<file path="src/rtl/uart_pkg.sv">
// Shared UART definitions: arbiter state encoding and the data width used by
// every byte-stream port in the UART slice.
package uart_pkg;

    localparam int UART_DATA_W = 8;

    typedef enum logic [0:0] {
        ARB_IDLE,
        ARB_LOCK
    } uart_arb_state_t;

endpackage

</file>
<file path="src/rtl/uart_rr_pick.sv">
// Combinational round-robin pick: first set request bit searching upward from
// last_ptr_i+1, wrapping modulo NUM_REQ.
module uart_rr_pick #(
    parameter int NUM_REQ = 4,
    localparam int PTR_W  = $clog2(NUM_REQ)
) (
    input  logic [NUM_REQ-1:0] req_i,
    input  logic [PTR_W-1:0]   last_ptr_i,
    output logic [PTR_W-1:0]   idx_o,
    output logic               any_o
);

    function automatic logic [PTR_W-1:0] wrap_idx(input logic [PTR_W-1:0] base,
                                                  input int              offs);
        int sum;
        sum = (int'(base) + offs) % NUM_REQ;
        return PTR_W'(sum);
    endfunction

    // Offset 1 is checked first, so the previous owner gets the lowest priority.
    always_comb begin
        idx_o = '0;
        any_o = 1'b0;
        for (int i = 1; i <= NUM_REQ; i++) begin
            if (!any_o && req_i[wrap_idx(last_ptr_i, i)]) begin
                idx_o = wrap_idx(last_ptr_i, i);
                any_o = 1'b1;
            end
        end
    end

endmodule

</file>
<file path="src/rtl/uart_tx_arb.sv">
// Round-robin arbiter sharing one uart_tx between NUM_REQ byte-stream requesters,
// granting per message with a burst limit. Optional stall timeout: UART_TX_ARB_TIMEOUT_EN.
module uart_tx_arb
    import uart_pkg::*;
#(
    parameter int NUM_REQ     = 4,
    parameter int BURST_LEN   = 16,
    parameter int TIMEOUT_CYC = 1024,
    localparam int GRANT_W    = $clog2(NUM_REQ)
) (
    input  logic                           clk_i,
    input  logic                           rst_n_i,
    input  logic [NUM_REQ*UART_DATA_W-1:0] req_data_i,
    input  logic [NUM_REQ-1:0]             req_data_vld_i,
    input  logic [NUM_REQ-1:0]             req_last_i,
    output logic [NUM_REQ-1:0]             req_data_rdy_o,
    output logic [UART_DATA_W-1:0]         uart_tx_data_o,
    output logic                           uart_tx_data_vld_o,
    input  logic                           uart_tx_data_rdy_i,
    output logic [GRANT_W-1:0]             grant_o,
    output logic                           busy_o
);

    localparam logic [7:0]         BURST_MAX = 8'(BURST_LEN - 1);
    localparam logic [GRANT_W-1:0] PTR_INIT  = GRANT_W'(NUM_REQ - 1);

    if (NUM_REQ < 2 || NUM_REQ > 8) begin : g_bad_num_req
        $error("uart_tx_arb: NUM_REQ must be 2..8");
    end
    if (BURST_LEN < 1 || BURST_LEN > 256) begin : g_bad_burst_len
        $error("uart_tx_arb: BURST_LEN must be 1..256");
    end
    if (TIMEOUT_CYC < 1 || TIMEOUT_CYC > 65535) begin : g_bad_timeout
        $error("uart_tx_arb: TIMEOUT_CYC must be 1..65535");
    end

    uart_arb_state_t     state_q, state_d;
    logic [GRANT_W-1:0]  grant_q, grant_d;
    logic [GRANT_W-1:0]  last_ptr_q, last_ptr_d;
    logic [7:0]          byte_cnt_q, byte_cnt_d;

    logic [GRANT_W-1:0]     pick_idx;
    logic                   pick_any;
    logic [UART_DATA_W-1:0] req_bytes [NUM_REQ];
    logic [UART_DATA_W-1:0] gnt_data;
    logic                   gnt_vld;
    logic                   gnt_last;
    logic                   xfer;

`ifdef UART_TX_ARB_TIMEOUT_EN
    localparam logic [15:0] TIMEOUT_LIM = 16'(TIMEOUT_CYC);
    logic [15:0] idle_cnt_q, idle_cnt_d;
`endif

    uart_rr_pick #(
        .NUM_REQ (NUM_REQ)
    ) u_pick (
        .req_i      (req_data_vld_i),
        .last_ptr_i (last_ptr_q),
        .idx_o      (pick_idx),
        .any_o      (pick_any)
    );

    always_comb begin
        for (int i = 0; i < NUM_REQ; i++) begin
            req_bytes[i] = req_data_i[i*UART_DATA_W +: UART_DATA_W];
        end
    end

    assign gnt_data = req_bytes[grant_q];
    assign gnt_vld  = req_data_vld_i[grant_q];
    assign gnt_last = req_last_i[grant_q];
    assign xfer     = (state_q == ARB_LOCK) && gnt_vld && uart_tx_data_rdy_i;

    // Pure pass-through while locked; nothing reaches uart_tx from IDLE.
    always_comb begin
        uart_tx_data_o     = '0;
        uart_tx_data_vld_o = 1'b0;
        req_data_rdy_o     = '0;
        if (state_q == ARB_LOCK) begin
            uart_tx_data_o          = gnt_data;
            uart_tx_data_vld_o      = gnt_vld;
            req_data_rdy_o[grant_q] = uart_tx_data_rdy_i;
        end
    end

    assign grant_o = grant_q;
    assign busy_o  = (state_q == ARB_LOCK);

    always_comb begin
        state_d    = state_q;
        grant_d    = grant_q;
        last_ptr_d = last_ptr_q;
        byte_cnt_d = byte_cnt_q;
`ifdef UART_TX_ARB_TIMEOUT_EN
        idle_cnt_d = '0;
`endif
        case (state_q)
            ARB_IDLE: begin
                if (pick_any) begin
                    grant_d    = pick_idx;
                    byte_cnt_d = '0;
                    state_d    = ARB_LOCK;
                end
            end
            ARB_LOCK: begin
                // A last byte landing on the burst limit still releases only once.
                if (xfer) begin
                    byte_cnt_d = byte_cnt_q + 8'd1;
                    if (gnt_last || (byte_cnt_q == BURST_MAX)) begin
                        state_d    = ARB_IDLE;
                        last_ptr_d = grant_q;
                    end
                end
`ifdef UART_TX_ARB_TIMEOUT_EN
                if (!gnt_vld) begin
                    idle_cnt_d = idle_cnt_q + 16'd1;
                    if (idle_cnt_d == TIMEOUT_LIM) begin
                        state_d    = ARB_IDLE;
                        last_ptr_d = grant_q;
                        idle_cnt_d = '0;
                    end
                end
`endif
            end
            default: begin
                state_d = ARB_IDLE;
            end
        endcase
    end

    always_ff @(posedge clk_i or negedge rst_n_i) begin
        if (!rst_n_i) begin
            state_q    <= ARB_IDLE;
            grant_q    <= '0;
            last_ptr_q <= PTR_INIT;
            byte_cnt_q <= '0;
`ifdef UART_TX_ARB_TIMEOUT_EN
            idle_cnt_q <= '0;
`endif
        end else begin
            state_q    <= state_d;
            grant_q    <= grant_d;
            last_ptr_q <= last_ptr_d;
            byte_cnt_q <= byte_cnt_d;
`ifdef UART_TX_ARB_TIMEOUT_EN
            idle_cnt_q <= idle_cnt_d;
`endif
        end
    end

    a_rdy_onehot0 : assert property (@(posedge clk_i) disable iff (!rst_n_i)
        $onehot0(req_data_rdy_o));
    a_idle_quiet : assert property (@(posedge clk_i) disable iff (!rst_n_i)
        (state_q == ARB_IDLE) |-> (!uart_tx_data_vld_o && (req_data_rdy_o == '0)));
    a_burst_bound : assert property (@(posedge clk_i) disable iff (!rst_n_i)
        (state_q == ARB_LOCK) |-> (int'(byte_cnt_q) < BURST_LEN));

endmodule
</file>
<file path="config.mk">
export PLATFORM = asap7
export DESIGN_NAME = uart_tx_arb
export DESIGN_NICKNAME = d
export VERILOG_FILES = /design/src/rtl/uart_pkg.sv /design/src/rtl/uart_rr_pick.sv /design/src/rtl/uart_tx_arb.sv
export SDC_FILE = /design/constraint.sdc
export NUM_CORES = 1
export LEC_CHECK = 0
export ABC_AREA = 1
export BUFFER_PORTS_ARGS = -buffer_cell BUFx2_ASAP7_75t_R
export CAP_MARGIN = 10
export CORE_UTILIZATION = 25
export CORNER = TC
export DETAILED_ROUTE_END_ITERATION = 7
export GPL_ROUTABILITY_DRIVEN = 0
export PLACE_DENSITY = 0.48
export SKIP_LAST_GASP = 1
export SLEW_MARGIN = 30
export SYNTH_ARGS = -nofsm -noshare
export SYNTH_HDL_FRONTEND = slang
export SYNTH_SLANG_ARGS = --single-unit
</file>
<file path="constraint.sdc">
# times in ps, capacitances in fF
create_clock -name clk_i -period 300 [get_ports clk_i]
set_input_delay 15 -clock clk_i [delete_from_list [all_inputs] [get_ports clk_i]]
set_output_delay 15 -clock clk_i [all_outputs]
set_load 2 [all_outputs]
</file>
==> results of run 1 <==
## per-layer routing
layer	wire [um]	vias up
M1	-	720
M2	221	890
M3	203	70
M4	61	9
M5	5	0
M6	0	0
M7	0	-
## through the flow
stage	total power (W)	utilization [%]
global placement	0.000545	34.7
finish	0.000574	35.6
CTS	0.000573	35.3
global route	0.000604	35.6
detailed placement	0.000543	34.7
floorplan	0.000445	-
## worst register-to-register path, delay by kind of cell (launching register included)
family / cells / stage delay (ps)
and+or+nand+nor: 5 / 121
DFF: 1 / 70
buffers and inverters: 1 / 34
AOI/OAI and AO/OA: 2 / 52
## power by group through the flow
stage               Sequential (W)  Clock (W)  Combinational [W]
detailed placement       0.0000948          0           0.000448
finish                   0.0000883  0.0000305           0.000455
global placement         0.0000944          0           0.000450
global route             0.0000899  0.0000336           0.000481
CTS                      0.0000933  0.0000314           0.000449
floorplan                0.0000897          0           0.000355
## area by class of cell
cell class | instances | area share (%)
clock buffers | 4 | 1.01
repair buffers | 74 | 19.7
well taps | 66 | 6.70
flip-flops and latches | 13 | 17.1
inverters | 15 | 3.04
multi-input cells | 132 | 50.4
tie cells | 13 | 1.98
## placed cells by master, fill, tap and decap left out, types with 2 or more instances in the layout
master       netlist  routed
BUFx3              1      13
NOR2x1            13      13
AOI22x1            3       3
XNOR2x2            4       4
AND2x2             8       8
NOR2x2             4       4
DFFASRHQNx1       13      13
AOI21x1            4       4
OAI22x1            4       4
AO22x1            16      16
AO21x1             3       3
NAND2x1           38      38
TIEHIx1            1      13
INVx1             10      10
OAI21x1           13      13
BUFx2              7      64
NAND3x1            4       4
XOR2x2             2       2
OA21x2            10      10
NOR3x1             2       2
## worst paths after layout
check | from | to | slack [ps] | cells after the start
worst min register to register | byte_cnt_q[3]$_DFFE_PN0P_ | byte_cnt_q[3]$_DFFE_PN0P_ | 63 | 1
worst max-delay path | grant_o[1]$_DFFE_PN0P_ | uart_tx_data_o[0] | 14 | 6
min in group clk_i | req_last_i[2] | last_ptr_q[0]$_DFFE_PN1P_ | 29 | 5
worst min-delay path | rst_n_i | byte_cnt_q[7]$_DFFE_PN0P_ | 3 | 3
worst max register to register | last_ptr_q[0]$_DFFE_PN1P_ | byte_cnt_q[1]$_DFFE_PN0P_ | 18 | 8
max in group asynchronous | rst_n_i | last_ptr_q[0]$_DFFE_PN1P_ | 258 | 3
## flip-flops by register name (all words and copies together), names as in the netlist
register    cells
busy_o          1
byte_cnt_q      8
grant_o         2
last_ptr_q      2
## logic make-up (layout without fill, tap and decap cells)
kind of cell / count (synthesis) / count (layout)
XOR/XNOR: 6 / 6
AND/OR/NAND/NOR: 73 / 73
flip-flops: 13 / 13
other: 1 / 13
AO/OA/AOI/OAI: 53 / 53
buffers and inverters: 23 / 93
## repair_timing
| action | CTS | global route |
|---|---|---|
| setup endpoints to repair | 0 | 6 |
| hold endpoints to repair | 13 | 0 |
| setup buffers | 0 | 2 |
| hold buffers | 2 | 0 |
==> flow_summary.json, run 1 <==
{
  "outcome": "finished, final reports clean",
  "coreArea_um2": 80.8,
  "seqPwrFrac_pct": 15.4,
  "holdWs_ps": 2.59,
  "critPathCaptureType": "output pin",
  "fp.dieW_um": 11.2,
  "yosys_warnings": 1,
  "seqCellArea_um2": 4.93,
  "clock-root-buffer": "BUFx2",
  "slew_headroom_pct": 76.7,
  "synth-main-ff-cell": "DFFASRHQNx1",
  "synthAdderAreaFrac_pct": 0,
  "worst-setup-path-type": "flop to output pin",
  "p_leak_nw": 20.6,
  "ir_drop_v": 0.00385,
  "post-dp-hpwl_um": 419,
  "cts_tree": "built",
  "layout.cells.non_filler": 317,
  "synthCells": 169,
  "path_max_fanout": 10,
  "finalSetupViolCount": 0,
  "ys_seq_area_share_pct": 23.5,
  "dr.pass1.iters": 2,
  "fmax_mhz": 3500,
  "io_pins": 59,
  "htree_levels": 1,
  "synthSimpleGateAreaFrac_pct": 34.1,
  "setup_tns_ps": 0,
  "worstPathCellList": "INVx4 > NOR2x2 > BUFx3 > AO22x1 > OA21x2 > BUFx2",
  "m3_usage_pct": 8.89,
  "yosys.cell_types.count": 29,
  "synth.most_common_cell": "NAND2x1",
  "drv_cap": 0,
  "ys_top_cells_by_count": "38 x NAND2x1, 16 x AO22x1, 13 x DFFASRHQNx1, 13 x NOR2x1, 13 x OAI21x1",
  "worstPathArrival_ps": 271,
  "postRouteAntennaNets": 0,
  "critPathBufInv": 3,
  "tightest_slew_ps": 74.6,
  "worst_path_max_delay_cell": "DFFASRHQNx1",
  "async_flop_share_pct": 100,
  "area_delta_synth_final_pct": 37.3,
  "placed_cells": 309,
  "power_density_nw_per_um2": 20000,
  "clockBufferDepth": 2,
  "skew_ps": 2.64,
  "vias": 1689,
  "swShare_pct": 50.8,
  "crit_path_start_kind": "flop",
  "fin_crit_sh_pct": 95.3,
  "drv_slew": 0,
  "post-route-cell-area_um2": 28.7,
  "fp.dieH_um": 11.2,
  "finalHoldViolCount": 0,
  "synth_compound_area_share_pct": 30.5,
  "io_buffers": 58,
  "use_m2_pct": 12.2,
  "crit_path_max_incr_delay_ps": 88,
  "p_sw_w": 0.000292,
  "ys_seq_elements": 13,
  "synth_top_area_share_pct": 23.5,
  "gr-usage-m4_pct": 1.57,
  "crit_required_ps": 285,
  "synth.avg_cell_area_um2": 0.124,
  "layout_setup_ws_ps": 14.0,
  "yosys.area.top_type": "DFFASRHQNx1",
  "antenna_cells": 0,
  "fill_cells": 440,
  "cts_inserted_buffers": 3,
  "overflow": 0,
  "post_drt_wl_per_cell_um": 1.55,
  "start_util_pct": 25.9,
  "p_int_w": 0.000282,
  "first_iter_violations": 24,
  "netlist_area_um2": 20.9,
  "clk_latency_ps": 42,
  "synth_comb_area_leader": "simple AND/OR/NAND/NOR gates",
  "clkTransAtPathRegs_ps": 25,
  "die_area_um2": 124,
  "dpl_cell_area_um2": 28.1,
  "finalWirelength_um": 491,
  "via_per_inst": 5.33,
  "grt-busiest-layer": "M2",
  "grt_pass1_wl_um": 775,
  "drive_gt1_share_pct": 44.6,
  "cts_resized": 0,
  "multi_input_area_um2": 14.5,
  "dpl_worst_slack_ps": 11.3,
  "pwr-share-clk_pct": 5.3,
  "rows": 33,
  "grt_use_total_pct": 4.82,
  "grt_pass1_vias": 1605,
  "rsz0062_at_grt": "no",
  "synthXorXnorAreaFrac_pct": 4.60,
  "hold_path_class": "input pin to asynchronous set/reset pin",
  "cts.sinks": 13,
  "comb_power_share_pct": 79.3,
  "fin_crit_ps": 286,
  "ys_top_cells_by_area": "DFFASRHQNx1 24%, NAND2x1 16%, AO22x1 10%, OAI21x1 7.2%, NOR2x1 5.4%",
  "drc": 0,
  "layout.nets": 295,
  "cp_top_family": "flip-flops",
  "grt_max_degree": 14
}
Power figures use the tool's default switching activity.
==> run 2: changes to the inputs <==
--- a/config.mk
+++ b/config.mk
@@ -12,7 +12,7 @@
 export CORNER = TC
 export DETAILED_ROUTE_END_ITERATION = 7
 export GPL_ROUTABILITY_DRIVEN = 0
-export PLACE_DENSITY = 0.48
+export PLACE_DENSITY = 0.46
 export SKIP_LAST_GASP = 1
 export SLEW_MARGIN = 30
 export SYNTH_ARGS = -nofsm -noshare
==> constraint.sdc (replaced) <==
# times in ps, capacitances in fF
create_clock -name clk_i -period 345 [get_ports clk_i]
set_input_delay 17.25 -clock clk_i [delete_from_list [all_inputs] [get_ports clk_i]]
set_output_delay 17.25 -clock clk_i [all_outputs]
set_load 2 [all_outputs]
==> flow_summary.json, run 2 (synthesis gave the netlist of run 1 again) <==
{
  "tightest_slew_ps": 77.0,
  "drv_slew": 0,
  "grt_pass1_wl_um": 829,
  "cts_tree": "built",
  "layout.cells.non_filler": 307,
  "layout_setup_ws_ps": 48.5,
  "vias": 1682,
  "io_pins": 59,
  "skew_ps": 2.61,
  "fin_crit_ps": 297,
  "dpl_cell_area_um2": 27.4,
  "grt_pass1_vias": 1669,
  "clk_latency_ps": 41,
  "p_leak_nw": 19.1,
  "fp.dieH_um": 11.2,
  "drc": 0,
  "overflow": 0,
  "slew_headroom_pct": 75.9,
  "worstPathArrival_ps": 319,
  "top_layer_used": "M5",
  "critPathCaptureType": "flop",
  "top_register": "byte_cnt_q",
  "start_util_pct": 25.9,
  "crit_path_max_incr_delay_ps": 92,
  "io_buffers": 58,
  "fp.dieW_um": 11.2,
  "rsz0062_at_grt": "no",
  "antenna_cells": 0,
  "layout_common_cells": "64 x BUFx2, 38 x NAND2x1, 16 x AO22x1",
  "seqCellArea_um2": 4.93,
  "path_max_fanout": 11,
  "clockBufferDepth": 2,
  "hold_path_class": "input pin to asynchronous set/reset pin",
  "multi_input_area_um2": 14.5,
  "setup_tns_ps": 0,
  "cts.sinks": 13,
  "post-dp-hpwl_um": 419,
  "drv_cap": 0,
  "htree_levels": 1,
  "worst-setup-path-type": "flop to flop",
  "wl_m2_um": 221,
  "area_delta_synth_final_pct": 32.8,
  "crit_required_ps": 367,
  "coreArea_um2": 80.8,
  "cts_setup_buffers": 0,
  "post-route-cell-area_um2": 27.8,
  "outcome": "finished, final reports clean",
  "first_iter_violations": 13,
  "worst_path_max_delay_cell": "DFFASRHQNx1",
  "cts_inserted_buffers": 3,
  "routed-wl-m3_um": 216,
  "post_drt_wl_per_cell_um": 1.63,
  "grt_use_total_pct": 5.11,
  "via_per_inst": 5.48,
  "largest_reg_flops": 8,
  "finalHoldViolCount": 0,
  "finalWirelength_um": 501,
  "fin_crit_sh_pct": 86.0,
  "crit_top_cell": "NAND2x1",
  "critPathBufInv": 2,
  "clkTransAtPathRegs_ps": 24,
  "placed_cells": 301,
  "power_density_nw_per_um2": 17200,
  "worstPathCellList": "INVx6 > NOR2x2 > NAND2x1 > NAND2x1 > OAI21x1 > BUFx3 > NAND2x2 > OAI22x1",
  "dpl_worst_slack_ps": 46.4,
  "ir_drop_v": 0.00296,
  "final_common_cell": "BUFx2",
  "fmax_mhz": 3370,
  "cp_top_family": "flip-flops",
  "clock-root-buffer": "BUFx2",
  "rows": 33,
  "wl_m4_um": 55,
  "die_area_um2": 124,
  "fill_cells": 411,
  "grt_max_degree": 14,
  "layout.nets": 285,
  "postRouteAntennaNets": 0,
  "dr.pass1.iters": 3,
  "drive_gt1_share_pct": 42.3,
  "crit_path_start_kind": "flop",
  "finalSetupViolCount": 0
}
## run 2: changes by cell type in the layout (fill, tap and decap cells not counted), sizes merged
cell / previous run / this run
BUF: 78 / 68
## run 2: worst paths after layout
kind                       slack (ps)                   endpoint                      start  cells past startpoint
max reg2reg                        48  byte_cnt_q[4]$_DFFE_PN0P_     grant_o[0]$_DFFE_PN0P_                      8
min reg2reg                        62  byte_cnt_q[3]$_DFFE_PN0P_  byte_cnt_q[3]$_DFFE_PN0P_                      1
min in group clk_i                 31  last_ptr_q[0]$_DFFE_PN1P_              req_last_i[2]                      5
max in group asynchronous         298  last_ptr_q[0]$_DFFE_PN1P_                    rst_n_i                      3
min                                 6  byte_cnt_q[1]$_DFFE_PN0P_                    rst_n_i                      3
max                                48  byte_cnt_q[4]$_DFFE_PN0P_     grant_o[0]$_DFFE_PN0P_                      8
## run 2: worst min-delay path, cell delays in order
cell	delay, ps
BUFx2	13
BUFx2	16
BUFx2	36
## run 2: report_power, final
part	internal [W]	switching (W)	total [W]	leakage [nW]
Clock	0.0000118	0.0000141	0.0000259	0.273
Combinational	0.000158	0.000212	0.000369	16.7
Sequential	0.0000582	0.0000239	0.0000821	2.11
## run 2: stage by stage
stage                     utilization, %  hold slack (ps)  power, W
after floorplan                        -            -9.42  0.000387
after CTS                           34.4             7.04  0.000484
final                               34.4             6.01  0.000477
after global placement              33.9             25.6  0.000460
after global routing                34.4             7.92  0.000504
after detailed placement            33.9             25.8  0.000458
## run 2: what timing repair did
action / in CTS / in global routing
hold buffers: 2 / 0
gates resized for setup: 0 / 0
setup endpoints to repair: 0 / 0
hold endpoints to repair: 13 / 0
## run 2: metal layers
metal  track usage, %  up-vias
M5               1.09        0
M2               12.5      896
M4               1.76        9
M3               9.54       77
M7                  0        -
M1                  -      700
M6                  0        0
## run 2: final cells by class
| type | count | share of cell area, % |
|---|---|---|
| Tie cell | 13 | 2.05 |
| Tap cell | 66 | 6.92 |
| Sequential cell | 13 | 17.7 |
| Inverter | 15 | 3.15 |
| Clock buffer | 4 | 1.05 |
| Timing Repair Buffer | 64 | 17.0 |
| Multi-Input combinational cell | 132 | 52.1 |
